`src/rtl/div_pkg.sv`:
```
// Shared definitions for the shift-subtract divider: FSM encoding and default widths.
package div_pkg;

  localparam int DIV_WIDTH_DIVIDEND = 32;
  localparam int DIV_WIDTH_DIVISOR  = 16;

  typedef enum logic [1:0] {
    IDLE = 2'd0,
    CALC = 2'd1,
    DONE = 2'd2
  } div_state_e;

  // Counter must represent 0..WIDTH_dividend inclusive.
  function automatic int div_cnt_width(input int w);
    return $clog2(w) + 1;
  endfunction

endpackage

```
`src/rtl/div_step_cell.sv`:
```
// One restoring-division step: shift in the next dividend bit, compare, conditionally subtract.
// Purely combinational; the caller guarantees rem_i < divisor_i so the result fits in W bits.
module div_step_cell #(
  parameter int W = 16
) (
  input  logic [W-1:0] rem_i,
  input  logic         bit_i,
  input  logic [W-1:0] divisor_i,
  output logic [W-1:0] rem_o,
  output logic         q_bit_o
);

  logic [W:0] shifted;
  logic [W:0] diff;

  always_comb begin
    shifted = {rem_i, bit_i};
    diff    = shifted - {1'b0, divisor_i};
    q_bit_o = (shifted >= {1'b0, divisor_i});
    rem_o   = q_bit_o ? diff[W-1:0] : shifted[W-1:0];
  end

endmodule

```
`src/rtl/shift_sub_divider.sv`:
```
// Unsigned sequential divider, one quotient bit per cycle, valid/ready on both sides.
// Latency WIDTH_dividend cycles from accept to out_valid (zero divisor: result right after accept).
module shift_sub_divider
  import div_pkg::*;
#(
  parameter int WIDTH_dividend = DIV_WIDTH_DIVIDEND,
  parameter int WIDTH_divisor  = DIV_WIDTH_DIVISOR
) (
  input  logic                      clk,
  input  logic                      rst,
  input  logic                      in_valid,
  output logic                      in_ready,
  input  logic [WIDTH_dividend-1:0] dividend,
  input  logic [WIDTH_divisor-1:0]  divisor,
  output logic                      out_valid,
  input  logic                      out_ready,
  output logic [WIDTH_dividend-1:0] quotient,
  output logic [WIDTH_divisor-1:0]  remainder,
  output logic                      div_zero
);

  localparam int CNT_W = div_cnt_width(WIDTH_dividend);
  localparam logic [CNT_W-1:0] CNT_LAST = CNT_W'(WIDTH_dividend - 1);

  div_state_e                state_q;
  logic [CNT_W-1:0]          cnt_q;
  logic [WIDTH_dividend-1:0] quo_q;
  logic [WIDTH_divisor-1:0]  rem_q;
  logic [WIDTH_divisor-1:0]  dvs_q;
  logic                      div_zero_q;
  logic                      out_valid_q;
  logic                      in_ready_q;

  logic [WIDTH_divisor-1:0]  rem_d;
  logic                      q_bit_d;

  // quo_q doubles as the dividend shift register: the MSB feeds the step cell,
  // the new quotient bit enters at the LSB.
  div_step_cell #(
    .W(WIDTH_divisor)
  ) u_step (
    .rem_i    (rem_q),
    .bit_i    (quo_q[WIDTH_dividend-1]),
    .divisor_i(dvs_q),
    .rem_o    (rem_d),
    .q_bit_o  (q_bit_d)
  );

  always_ff @(posedge clk or negedge rst) begin
    if (!rst) begin
      state_q     <= IDLE;
      cnt_q       <= '0;
      quo_q       <= '0;
      rem_q       <= '0;
      dvs_q       <= '0;
      div_zero_q  <= 1'b0;
      out_valid_q <= 1'b0;
      in_ready_q  <= 1'b1;
    end else begin
      case (state_q)
        IDLE: begin
          if (in_valid) begin
            in_ready_q <= 1'b0;
            dvs_q      <= divisor;
            cnt_q      <= '0;
            if (divisor == '0) begin
              state_q     <= DONE;
              quo_q       <= '1;
              rem_q       <= dividend[WIDTH_divisor-1:0];
              div_zero_q  <= 1'b1;
              out_valid_q <= 1'b1;
            end else begin
              state_q    <= CALC;
              quo_q      <= dividend;
              rem_q      <= '0;
              div_zero_q <= 1'b0;
            end
          end
        end
        CALC: begin
          quo_q <= {quo_q[WIDTH_dividend-2:0], q_bit_d};
          rem_q <= rem_d;
          cnt_q <= cnt_q + 1'b1;
          if (cnt_q == CNT_LAST) begin
            state_q     <= DONE;
            out_valid_q <= 1'b1;
          end
        end
        DONE: begin
          if (out_ready) begin
            state_q     <= IDLE;
            out_valid_q <= 1'b0;
            in_ready_q  <= 1'b1;
          end
        end
        default: begin
          state_q     <= IDLE;
          out_valid_q <= 1'b0;
          in_ready_q  <= 1'b1;
        end
      endcase
    end
  end

  assign in_ready  = in_ready_q;
  assign out_valid = out_valid_q;
  assign quotient  = quo_q;
  assign remainder = rem_q;
  assign div_zero  = div_zero_q;

endmodule
```
`config.mk`:
```
export PLATFORM = asap7
export DESIGN_NAME = shift_sub_divider
export DESIGN_NICKNAME = d
export VERILOG_FILES = /design/src/rtl/div_pkg.sv /design/src/rtl/div_step_cell.sv /design/src/rtl/shift_sub_divider.sv
export SDC_FILE = /design/constraint.sdc
export NUM_CORES = 1
export LEC_CHECK = 0
export BUFFER_PORTS_ARGS = -buffer_cell BUFx2_ASAP7_75t_R
export CAP_MARGIN = 20
export CELL_PAD_IN_SITES_DETAIL_PLACEMENT = 0
export CELL_PAD_IN_SITES_GLOBAL_PLACEMENT = 1
export CORE_UTILIZATION = 39
export CORNER = BC
export DETAILED_ROUTE_END_ITERATION = 8
export GPL_ROUTABILITY_DRIVEN = 0
export PLACE_DENSITY = 0.68
export SYNTH_ARGS = -nofsm -noshare
export SYNTH_HDL_FRONTEND = slang
export SYNTH_SLANG_ARGS = --single-unit
```
`constraint.sdc`:
```
# times in ps, capacitances in fF
create_clock -name clk -period 680 [get_ports clk]
set_input_delay 170 -clock clk [delete_from_list [all_inputs] [get_ports clk]]
set_output_delay 170 -clock clk [all_outputs]
set_load 2 [all_outputs]
```
# ---- Word-level counts from Yosys, hierarchy flattened
# Index checks and enable logic that the tools add are counted.
dict set report totals {
  ff_bits 75
  in_bits 52
  output_inout_bits 51
  wordCells 50
}
dict set report op_classes {
  n_addsub 2
  n_lt_le_gt_ge 1
  n_eq_ne 7
  n_mux 23
  bitwise 1
  reduce_logical 8
}
# cell count
set ops {}
lappend ops {{32-bit 2-to-1 mux} 2}
lappend ops {{32-bit one-hot mux with 2 select lines} 1}
lappend ops {{16-bit 2-to-1 mux} 3}
lappend ops {{16-bit one-hot mux with 2 select lines} 1}
lappend ops {{17-bit by 16-bit greater-or-equal comparator with 1-bit output} 1}
lappend ops {{16-bit zero test} 1}
lappend ops {{16-bit subtractor} 1}
lappend ops {{6-bit one-hot mux with 2 select lines} 1}
lappend ops {{2-bit 2-to-1 mux} 4}
lappend ops {{2-bit != test, second input constant} 4}
lappend ops {{1-bit 2-to-1 mux} 7}
lappend ops {{6-bit by 1-bit adder with 6-bit output, second input constant} 1}
lappend ops {{6-bit by 5-bit == test with 1-bit output, second input constant} 1}
lappend ops {{6-bit 2-to-1 mux} 1}
lappend ops {{1-bit one-hot mux with 3 select lines} 2}
lappend ops {{2-bit one-hot mux with 3 select lines} 1}
lappend ops {{3-bit AND reduction} 2}
lappend ops {{2-bit AND reduction} 2}
lappend ops {{4-bit AND reduction} 1}
lappend ops {{2-bit by 1-bit == test with 1-bit output, second input constant} 1}
lappend ops {{2-bit == test, second input constant} 1}
lappend ops {{2-bit zero test} 1}
lappend ops {{2-bit nonzero test} 1}
lappend ops {{1-bit NOT} 1}

# ---- Depth between registers and ports, before layout
# Gate-level depths: netlist of run 1.
dict set report depth {
  word_depth 4
  ltp_mapped 11
  depth_no_buf 11
}

# ---- Hierarchy
# From an unflattened synthesis of run 1, not the netlist that was laid out.
dict set report hier_totals {
  hier_cells 576
  hier_area_um2 76.924
}
# mod n_inst cells_per_inst area_each_um2 seq_area_each_um2
set by_module_without_submodules {}
lappend by_module_without_submodules {shift_sub_divider 1 415 58.130 28.431}
lappend by_module_without_submodules {div_step_cell 1 161 18.794 0.000}

# ---- Worst setup path before layout of run 1
# OpenSTA, ideal clock, no wires.
dict set report synth_timing {
  kind {input to register}
  from {input divisor[5]}
  to {register rem_q[0] (netlist: remainder[0])}
  setup_ps 14.7
  t_arrival_ps 322.9
  t_required_ps 665.3
  slack_ps 342.5
  cell_stages 7
  n_path_buf 1
  cell_sequence {OR4x1 > OR5x1 > NOR2x1 > AND2x2 > BUFx2 > AO32x1 > OA21x2}
}
dict set report synth_via {
  elab_chain_len 4
}
# element line_no
set synth_lines {}
lappend synth_lines {{start: declaration} shift_sub_divider.sv:14} ;# input logic [WIDTH_divisor-1:0] divisor,
lappend synth_lines {{16-bit zero test} shift_sub_divider.sv:66} ;# if (divisor == '0) begin
lappend synth_lines {{16-bit 2-to-1 mux} shift_sub_divider.sv:66}
lappend synth_lines {{16-bit 2-to-1 mux} shift_sub_divider.sv:62} ;# if (in_valid) begin
lappend synth_lines {{16-bit one-hot mux with 2 select lines} shift_sub_divider.sv:60} ;# case (state_q)
lappend synth_lines {{end signal: assignment} shift_sub_divider.sv:69} ;# rem_q <= dividend[WIDTH_divisor-1:0];
lappend synth_lines {{end signal: assignment} shift_sub_divider.sv:82} ;# rem_q <= rem_d;
lappend synth_lines {{end: declaration} shift_sub_divider.sv:28} ;# logic [WIDTH_divisor-1:0] rem_q;
# Every way passes these cells. The select of a mux whose other input is x is not followed.
# A chain may end at the register's enable or synchronous reset.

# ---- Worst setup path in the final report of run 1
dict set report layout_timing {
  from {input divisor[13]}
  to {register rem_q[14] (netlist: remainder[14])}
}
# The elaborated chain is that of the path after synthesis.

==> results.json, run 1 <==
{
  "status": "finished, final reports clean",
  "drc": 0,
  "wl_m4_um": 118,
  "cts_tree": "done",
  "cts_buffers": 9,
  "maxCapViolCount": 0,
  "rsz0062_at_grt": "no",
  "yosys_warnings": 1,
  "synth_top_cell_area_share": 0.3722,
  "wl_m2_um": 686,
  "wl_mm": 1.782,
  "worst_setup_path_start_kind": "input pin",
  "ys_top_cells_by_area": "DFFASRHQNx1, AO21x1, XNOR2x2, AO221x1, AO22x1",
  "io_buffers": 102,
  "grt_pass1_wl_mm": 2.835,
  "h-tree-depth": 3,
  "layout-drive-gt1-share": 0.3617,
  "stdcell_count": 807,
  "fp.dieArea_sq_um": 255.8,
  "worst_slew_pin_slew_ps": 186.1,
  "async_flop_share": 1.000,
  "seq_area_frac_synth": 0.3722,
  "skew_ps": 3.932,
  "setup_slack_ps": 295.5,
  "cts_buffer_depth": 2,
  "synth_area_sq_um": 76.39,
  "ys_seq_elements": 75,
  "final_antenna_net_count": 0,
  "cp-end-kind": "flop",
  "grt_start_max_net_pins": 49,
  "placed_area_sq_um": 87.09,
  "path_clk_slew_ps": 19,
  "cts-resized-gates": 0,
  "hold_viol": 0,
  "grt_usage": 0.08498,
  "cp_max_fo": 30,
  "postSynthAreaPerCell_sq_um": 0.1386,
  "grt_pass1_vias": 5638,
  "num_vias": 5804,
  "hpwl_mm": 1.329,
  "total_power_w": 0.0003791,
  "layout.nets": 754,
  "area_growth_pct": 16.30,
  "critPathKind": "in -> reg",
  "setup_viol_count_final": 0,
  "numClockSinks": 75,
  "synthDistinctLibCells": 44,
  "die_w_um": 15.99,
  "fp.coreArea_sq_um": 191.8,
  "synth_area_leader_cell": "DFFASRHQNx1",
  "placementRows": 51,
  "wl_per_cell_um": 2.208,
  "worstPathRequired_ps": 716,
  "synth_top_flop_cell": "DFFASRHQNx1",
  "hold_buffers": 0,
  "fin_crit_ps": 384.5,
  "wl_m3_um": 903,
  "crit_arrival_ps": 420,
  "postCtsSetupBuffers": 0,
  "synth_commonest_cells": "DFFASRHQNx1, AO21x1, INVx1",
  "tns_ps": 0,
  "drtIter0Drc": 158,
  "n_fill_cell": 1104,
  "start_util": 0.3982,
  "vias_per_cell": 7.192,
  "insertedDiodeCount": 0,
  "die_y_um": 15.99,
  "io_pins": 103,
  "clockRootBuffer": "BUFx4",
  "place_ws_ps": 250.0,
  "syn_inst": 551,
  "p_leak_nw": 44.99,
  "fin_crit_sh": 0.5655,
  "grt-ovfl-total": 0,
  "hp-class": "reg -> reg",
  "max_freq_mhz": 2601,
  "vdd_drop_max_mv": 1.172,
  "clk_latency_ps": 49,
  "drt_pass1_iterations": 4,
  "power_density_mw_per_mm2": 4268,
  "dp_cells": 792,
  "synth_most_common_cell": "DFFASRHQNx1",
  "max_slew_margin": 0.4186,
  "drv_slew": 0,
  "fin_area_sq_um": 88.84
}
## cells by family (layout without fill, tap and decap cells)
kind of cell | count (synthesis) | count (layout) | synth area share
XOR/XNOR | 30 | 30 | 0.06394
flip-flops | 75 | 75 | 0.3722
AO/OA/AOI/OAI | 208 | 208 | 0.3220
other | 1 | 75 | 0.0005726
adder cells (fa/ha/maj) | 7 | 7 | 0.01298
buffers and inverters | 107 | 187 | 0.08112
AND/OR/NAND/NOR | 123 | 123 | 0.1472
## routing by layer
layer / vias to the layer above / part of all wire / track usage
M6: 0 / 0 / 0
M1: 2180 / - / -
M3: 285 / 0.51 / 0.1763
M7: - / 0 / 0
M5: 0 / 0.042 / 0.02998
M4: 71 / 0.066 / 0.02102
M2: 3268 / 0.38 / 0.1864
## layout by cell type (no fill, tap or decap), types with 9 or more instances in the layout
cell,instances
OR3x1,26
AND3x1,20
AND2x2,30
INVx1,62
TIEHIx1,75
OA211x2,24
NAND2x1,16
NOR2x1,11
XNOR2x2,23
BUFx4,9
DFFASRHQNx1,75
AO221x1,25
AO22x1,27
OA21x2,24
BUFx2,102
AO21x1,69
## critical path, stage by stage
cell,delay (ps)
BUFx2,12
OR4x1,26
OR5x1,36
NOR2x1,56
AND2x2,45
AND3x1,22
AO21x1,13
AO31x2,18
## final timing paths
kind                       slack [ps]                   endpoint  depth (start not counted)                   start
max                               295  remainder[14]$_DFFE_PN0P_                          8             divisor[13]
min                                42       in_ready$_DFFE_PN1P_                          1    in_ready$_DFFE_PN1P_
max reg2reg                       317  remainder[14]$_DFFE_PN0P_                          6  state_q[0]$_DFFE_PN0P_
min reg2reg                        42       in_ready$_DFFE_PN1P_                          1    in_ready$_DFFE_PN1P_
max in group asynchronous         433       cnt_q[2]$_DFFE_PN0P_                          2                     rst
min in group asynchronous         152   quotient[11]$_DFFE_PN0P_                          1                     rst
## power breakdown
part | internal, W | switching (W) | total [W]
Clock | 0.0000433 | 0.0000650 | 0.000108
Sequential | 0.000131 | 0.00000942 | 0.000140
Combinational | 0.0000685 | 0.0000621 | 0.000131
Total | 0.000243 | 0.000137 | 0.000379
## per-stage QoR
| stage | hold WS, ps | util |
|---|---|---|
| 2_1_floorplan | 39.89 | - |
| 3_3_place_gp | 41.51 | 0.4539 |
| 3_5_place_dp | 41.76 | 0.4539 |
| 4_1_cts | 42.26 | 0.4631 |
| 5_1_grt | 42.77 | 0.4631 |
| 6_report | 42.49 | 0.4631 |
## final cells by class
type | instances | area [sq um] | area share
Clock inverter | 5 | 0.6561 | 0.007386
Clock buffer | 10 | 1.094 | 0.01231
Tap cell | 102 | 2.974 | 0.03348
Sequential cell | 75 | 28.43 | 0.3200
Inverter | 68 | 3.076 | 0.03463
Timing Repair Buffer | 104 | 7.611 | 0.08567
Multi-Input combinational cell | 368 | 41.71 | 0.4696
Tie cell | 75 | 3.281 | 0.03693
## registers in the layout (all words and copies together), names as in the netlist
name / flops
state_q: 2
dvs_q: 16
cnt_q: 6
quotient: 32
in_ready: 1
out_valid: 1
div_zero: 1
remainder: 16
No activity file was read; power rests on OpenSTA's default activity.
==> inputs of run 2 (changes only) <==
--- a/config.mk
+++ b/config.mk
@@ -5,6 +5,7 @@
 export SDC_FILE = /design/constraint.sdc
 export NUM_CORES = 1
 export LEC_CHECK = 0
+export ABC_AREA = 1
 export BUFFER_PORTS_ARGS = -buffer_cell BUFx2_ASAP7_75t_R
 export CAP_MARGIN = 20
 export CELL_PAD_IN_SITES_DETAIL_PLACEMENT = 0
@@ -13,7 +14,7 @@
 export CORNER = BC
 export DETAILED_ROUTE_END_ITERATION = 8
 export GPL_ROUTABILITY_DRIVEN = 0
-export PLACE_DENSITY = 0.68
+export PLACE_DENSITY = 0.71
 export SYNTH_ARGS = -nofsm -noshare
 export SYNTH_HDL_FRONTEND = slang
 export SYNTH_SLANG_ARGS = --single-unit
==> constraint.sdc (replaced) <==
# times in ps, capacitances in fF
create_clock -name clk -period 340 [get_ports clk]
set_input_delay 85 -clock clk [delete_from_list [all_inputs] [get_ports clk]]
set_output_delay 85 -clock clk [all_outputs]
set_load 2 [all_outputs]
==> results.json, run 2 <==
{
  "postSynthAreaPerCell_sq_um": 0.1309,
  "synth_most_common_cell": "INVx1",
  "seq_area_frac_synth": 0.3432,
  "crit_chain": "XOR2x1 -> NOR2x2 -> NAND2x2 -> INVx5 -> NAND2x2 -> NOR2x2 -> NAND2x2 -> NAND2x2 -> AOI21x1 -> OAI21x1 -> AOI21x1",
  "wl_mm": 1.774,
  "largest_reg_flops": 32,
  "slowest_delay_ps": 65,
  "r2r_cells": 11,
  "synth_top_flop_cell": "DFFASRHQNx1",
  "drv_slew": 0,
  "ys_top_cells_by_area": "DFFASRHQNx1, AOI21x1, NOR2x1, OAI21x1, NAND2x1",
  "synth_area_sq_um": 82.84,
  "clk_latency_ps": 50,
  "cp-end-kind": "flop",
  "synth_area_leader_cell": "DFFASRHQNx1",
  "numClockSinks": 75,
  "die_y_um": 16.57,
  "fp.dieArea_sq_um": 274.7,
  "layout-drive-gt1-share": 0.2963,
  "hold_ws_ps": 39.96,
  "cp_max_fo": 16,
  "final-seq-area_sq_um": 28.43,
  "multiInputGateArea_sq_um": 46.26,
  "hp-class": "reg -> reg",
  "grt_pass1_wl_mm": 2.827,
  "fin_crit_sh": 0.7745,
  "hold_buffers": 0,
  "synth_top_cell_area_share": 0.3432,
  "fin_crit_ps": 263.3,
  "worst_setup_path_start_kind": "flop",
  "wl_m3_um": 895,
  "die_w_um": 16.57,
  "start_util": 0.3985,
  "min_path_cells": 1,
  "layout.nets": 841,
  "slowest_stage": "DFFASRHQNx1",
  "vias_per_cell": 6.783,
  "tns_ps": 0,
  "placementRows": 53,
  "hpwl_mm": 1.375,
  "grt_pass1_vias": 5772,
  "crit_start": "dvs_q[8]$_DFFE_PN0P_",
  "top_signal_layer_used": "M5",
  "insertedDiodeCount": 0,
  "wl_m2_um": 662,
  "area_growth_pct": 15.43,
  "max_freq_mhz": 3797,
  "crit_arrival_ps": 299,
  "worstPathRequired_ps": 375,
  "n_fill_cell": 1160,
  "status": "finished, final reports clean",
  "cts_buffer_depth": 2,
  "final_antenna_net_count": 0,
  "final_cell_mix": "BUFx2, INVx1, DFFASRHQNx1, TIEHIx1, NOR2x1",
  "cts_tree": "done",
  "setup_viol_count_final": 0,
  "h-tree-depth": 3,
  "synthDistinctLibCells": 35,
  "io_buffers": 102,
  "yosys_warnings": 1,
  "cp_common_cell": "NAND2x2",
  "async_flop_share": 1.000,
  "hold_viol": 0,
  "fp.coreArea_sq_um": 207.9,
  "postCtsSetupBuffers": 0,
  "syn_inst": 633,
  "rr_startpoint": "dvs_q[8]$_DFFE_PN0P_",
  "min-delay-start": "cnt_q[5]$_DFFE_PN0P_",
  "rsz0062_at_grt": "no",
  "skew_ps": 4.581,
  "grt_start_max_net_pins": 53,
  "maxCapViolCount": 0,
  "clockRootBuffer": "BUFx4",
  "max_slew_margin": 0.5100,
  "ys_seq_elements": 75,
  "grt_usage": 0.07835,
  "drtIter0Drc": 182,
  "grt-ovfl-total": 0,
  "cts-resized-gates": 0,
  "path_clk_slew_ps": 20,
  "wl_m4_um": 149,
  "cts_buffers": 9,
  "synth_commonest_cells": "INVx1, DFFASRHQNx1, NOR2x1",
  "worst_slew_pin_slew_ps": 156.8,
  "critPathKind": "reg -> reg",
  "io_pins": 103,
  "num_vias": 6098,
  "drt_pass1_iterations": 4,
  "drc": 0,
  "final_common_cell": "BUFx2",
  "wl_per_cell_um": 1.973
}
run 2: final timing paths:
path / end / slack, ps
worst max register to register: remainder[7]$_DFFE_PN0P_ / 77
min in group asynchronous: quotient[17]$_DFFE_PN0P_ / 56
worst max-delay path: remainder[7]$_DFFE_PN0P_ / 77
worst min-delay path: cnt_q[5]$_DFFE_PN0P_ / 40
worst min register to register: cnt_q[5]$_DFFE_PN0P_ / 40
max in group asynchronous: cnt_q[0]$_DFFE_PN0P_ / 202
run 2: per-layer routing:
layer,global-route usage,vias up
M7,0,-
M6,0,0
M5,0.02709,0
M4,0.02279,66
M3,0.1573,346
M2,0.1755,3366
M1,-,2320
run 2: kinds of logic after synthesis:
logic type | count (synthesis) | share of synthesized area
simple gates | 164 | 0.1859
buf+inv | 141 | 0.09785
other cells | 1 | 0.0005280
flops | 75 | 0.3432
xor+xnor | 34 | 0.06670
compound gates | 216 | 0.3018
fa+ha+maj | 2 | 0.004048
run 2: layout make-up:
type,count,share of cell area
repair buffers,110,0.08629
clock buffers,9,0.009605
tie cells,75,0.03430
well taps,106,0.03232
flip-flops and latches,75,0.2973
multi-input cells,416,0.4838
inverters,101,0.04772
clock inverters,7,0.008690
run 2: worst max-delay path, delay by kind of cell (launching register included):
kind	cells	cell delay [ps]
buf+inv	1	9
simple gates	6	98
flops	1	65
xor+xnor	1	29
compound gates	3	40
run 2: per-stage QoR:
stage,std cells,utilization,area [sq um],setup slack (ps)
2_1_floorplan,707,-,86.08,98.41
3_3_place_gp,883,0.4516,93.88,74.05
3_5_place_dp,883,0.4516,93.88,71.28
4_1_cts,899,0.4601,95.63,76.15
5_1_grt,899,0.4601,95.63,67.45
6_report,899,0.4601,95.63,76.67
Power of run 2 is not shown: default switching activity piles up to over one toggle a cycle in this logic, so the estimate is an artifact.
==> inputs of run 3 (changes only) <==
==> constraint.sdc (replaced) <==
# times in ps, capacitances in fF
create_clock -name clk -period 232 [get_ports clk]
set_input_delay 58 -clock clk [delete_from_list [all_inputs] [get_ports clk]]
set_output_delay 58 -clock clk [all_outputs]
set_load 2 [all_outputs]
==> results.json, run 3 (synthesized netlist as in run 2, its figures left out) <==
{
  "status": "finished, violations left",
  "failed_checks": "setup timing",
  "placementRows": 53,
  "grt_start_max_net_pins": 53,
  "final_common_cell": "BUFx2",
  "cts_buffer_depth": 2,
  "cts_buffers": 9,
  "fin_crit_ps": 232.3,
  "setup_slack_ps": -0.2851,
  "cp_max_fo": 7,
  "worst_setup_path_start_kind": "flop",
  "num_vias": 6516,
  "grt_pass1_wl_mm": 3.121,
  "hold_end": "dvs_q[15]$_DFFE_PN0P_",
  "placed_area_sq_um": 100.0,
  "cts_tree": "done",
  "min_path_cells": 2,
  "r2r_cells": 10,
  "layout-drive-gt1-share": 0.3576,
  "fin_area_sq_um": 102.7,
  "drt_pass1_iterations": 4,
  "layout.nets": 915,
  "rr_startpoint": "remainder[11]$_DFFE_PN0P_",
  "numClockSinks": 75,
  "hold_viol": 0,
  "crit_arrival_ps": 267,
  "max_freq_mhz": 4305,
  "n_fill_cell": 1163,
  "grt_usage": 0.08704,
  "path_clk_slew_ps": 20,
  "h-tree-depth": 3,
  "wl_per_cell_um": 2.006,
  "setup_viol_count_final": 2,
  "area_growth_pct": 23.99,
  "hpwl_mm": 1.559,
  "skew_ps": 3.692,
  "clk_latency_ps": 49,
  "fp.dieArea_sq_um": 274.7,
  "critPathKind": "reg -> reg",
  "rsz0062_at_grt": "yes",
  "insertedDiodeCount": 0,
  "fin_crit_sh": 1.001,
  "maxCapViolCount": 0,
  "final_antenna_net_count": 0,
  "drv_slew": 0,
  "fp.coreArea_sq_um": 207.9,
  "worstPathRequired_ps": 267,
  "cp-end-kind": "flop",
  "io_pins": 103,
  "hp-class": "in -> reg",
  "fin_util": 0.4941,
  "drtIter0Drc": 173,
  "drc": 0,
  "clockRootBuffer": "BUFx4",
  "place_ws_ps": -2.178,
  "start_util": 0.3985,
  "worst_slew_pin_slew_ps": 103.7,
  "io_buffers": 102,
  "largest_reg_flops": 32,
  "hold_buffers": 0,
  "grt_pass1_vias": 6404,
  "die_w_um": 16.57,
  "final_cell_mix": "BUFx2, INVx1, DFFASRHQNx1, TIEHIx1, BUFx3",
  "wl_mm": 1.952,
  "max_slew_margin": 0.6761,
  "vias_per_cell": 6.697,
  "min-delay-start": "divisor[15]",
  "die_y_um": 16.57,
  "grt-ovfl-total": 0,
  "worst_r2r_endpoint": "remainder[3]$_DFFE_PN0P_",
  "r2r_slack_ps": -0.3
}
-- run 3: repair_timing --
item	CTS	global route
setup buffers	4	3
resized for setup	1	4
endpoints found under the setup margin	8	16
pin swaps	1	23
cloned	1	0
-- run 3: layer usage --
metal	track usage	up-vias	wire, um
M7	0	-	0
M6	0	0	0
M5	0.02126	0	59
M4	0.02546	63	163
M3	0.1934	381	1045
M2	0.1801	3603	682
M1	-	2469	-
-- run 3: cell type report --
class	instances	area, sq um	share of cell area
Tie cell	75	3.281	0.03194
Tap cell	106	3.091	0.03009
Sequential cell	75	28.43	0.2768
Clock buffer	12	1.443	0.01405
Clock inverter	4	0.3791	0.003691
Timing Repair Buffer	183	15.10	0.1471
Inverter	101	4.578	0.04457
Multi-Input combinational cell	417	46.41	0.4518
-- run 3: worst max-delay path, cell delays in order, from the launching register on --
cell,delay [ps]
DFFASRHQNx1,60
XNOR2x1,27
NAND2x2,14
NOR2x2,12
NAND2x2,15
INVx1,10
AOI21x1,21
NAND2x2,19
AOI21x1,14
OAI21x1,11
AOI21x1,9
-- run 3: through the flow --
| step | instances | hold slack, ps | setup TNS, ps |
|---|---|---|---|
| 6_report | 973 | 21.84 | -0.5306 |
| 3_5_place_dp | 949 | 39.71 | -11.46 |
| 2_1_floorplan | 707 | 32.21 | -43.49 |
| 5_1_grt | 973 | 17.79 | -83.32 |
| 4_1_cts | 970 | 19.83 | 0 |
| 3_3_place_gp | 949 | 38.97 | 0 |
-- run 3: worst max-delay path by stage --
stage	from	end	cells after the start
floorplan	dvs_q[7]$_DFFE_PN0P_	remainder[2]$_DFFE_PN0P_	12
global placement	remainder[9]$_DFFE_PN0P_	remainder[5]$_DFFE_PN0P_	10
detailed placement	remainder[9]$_DFFE_PN0P_	remainder[5]$_DFFE_PN0P_	10
CTS	dvs_q[6]$_DFFE_PN0P_	remainder[10]$_DFFE_PN0P_	12
global route	remainder[7]$_DFFE_PN0P_	remainder[4]$_DFFE_PN0P_	10
finish	remainder[11]$_DFFE_PN0P_	remainder[3]$_DFFE_PN0P_	10
Power of run 3 is left out for the same reason.
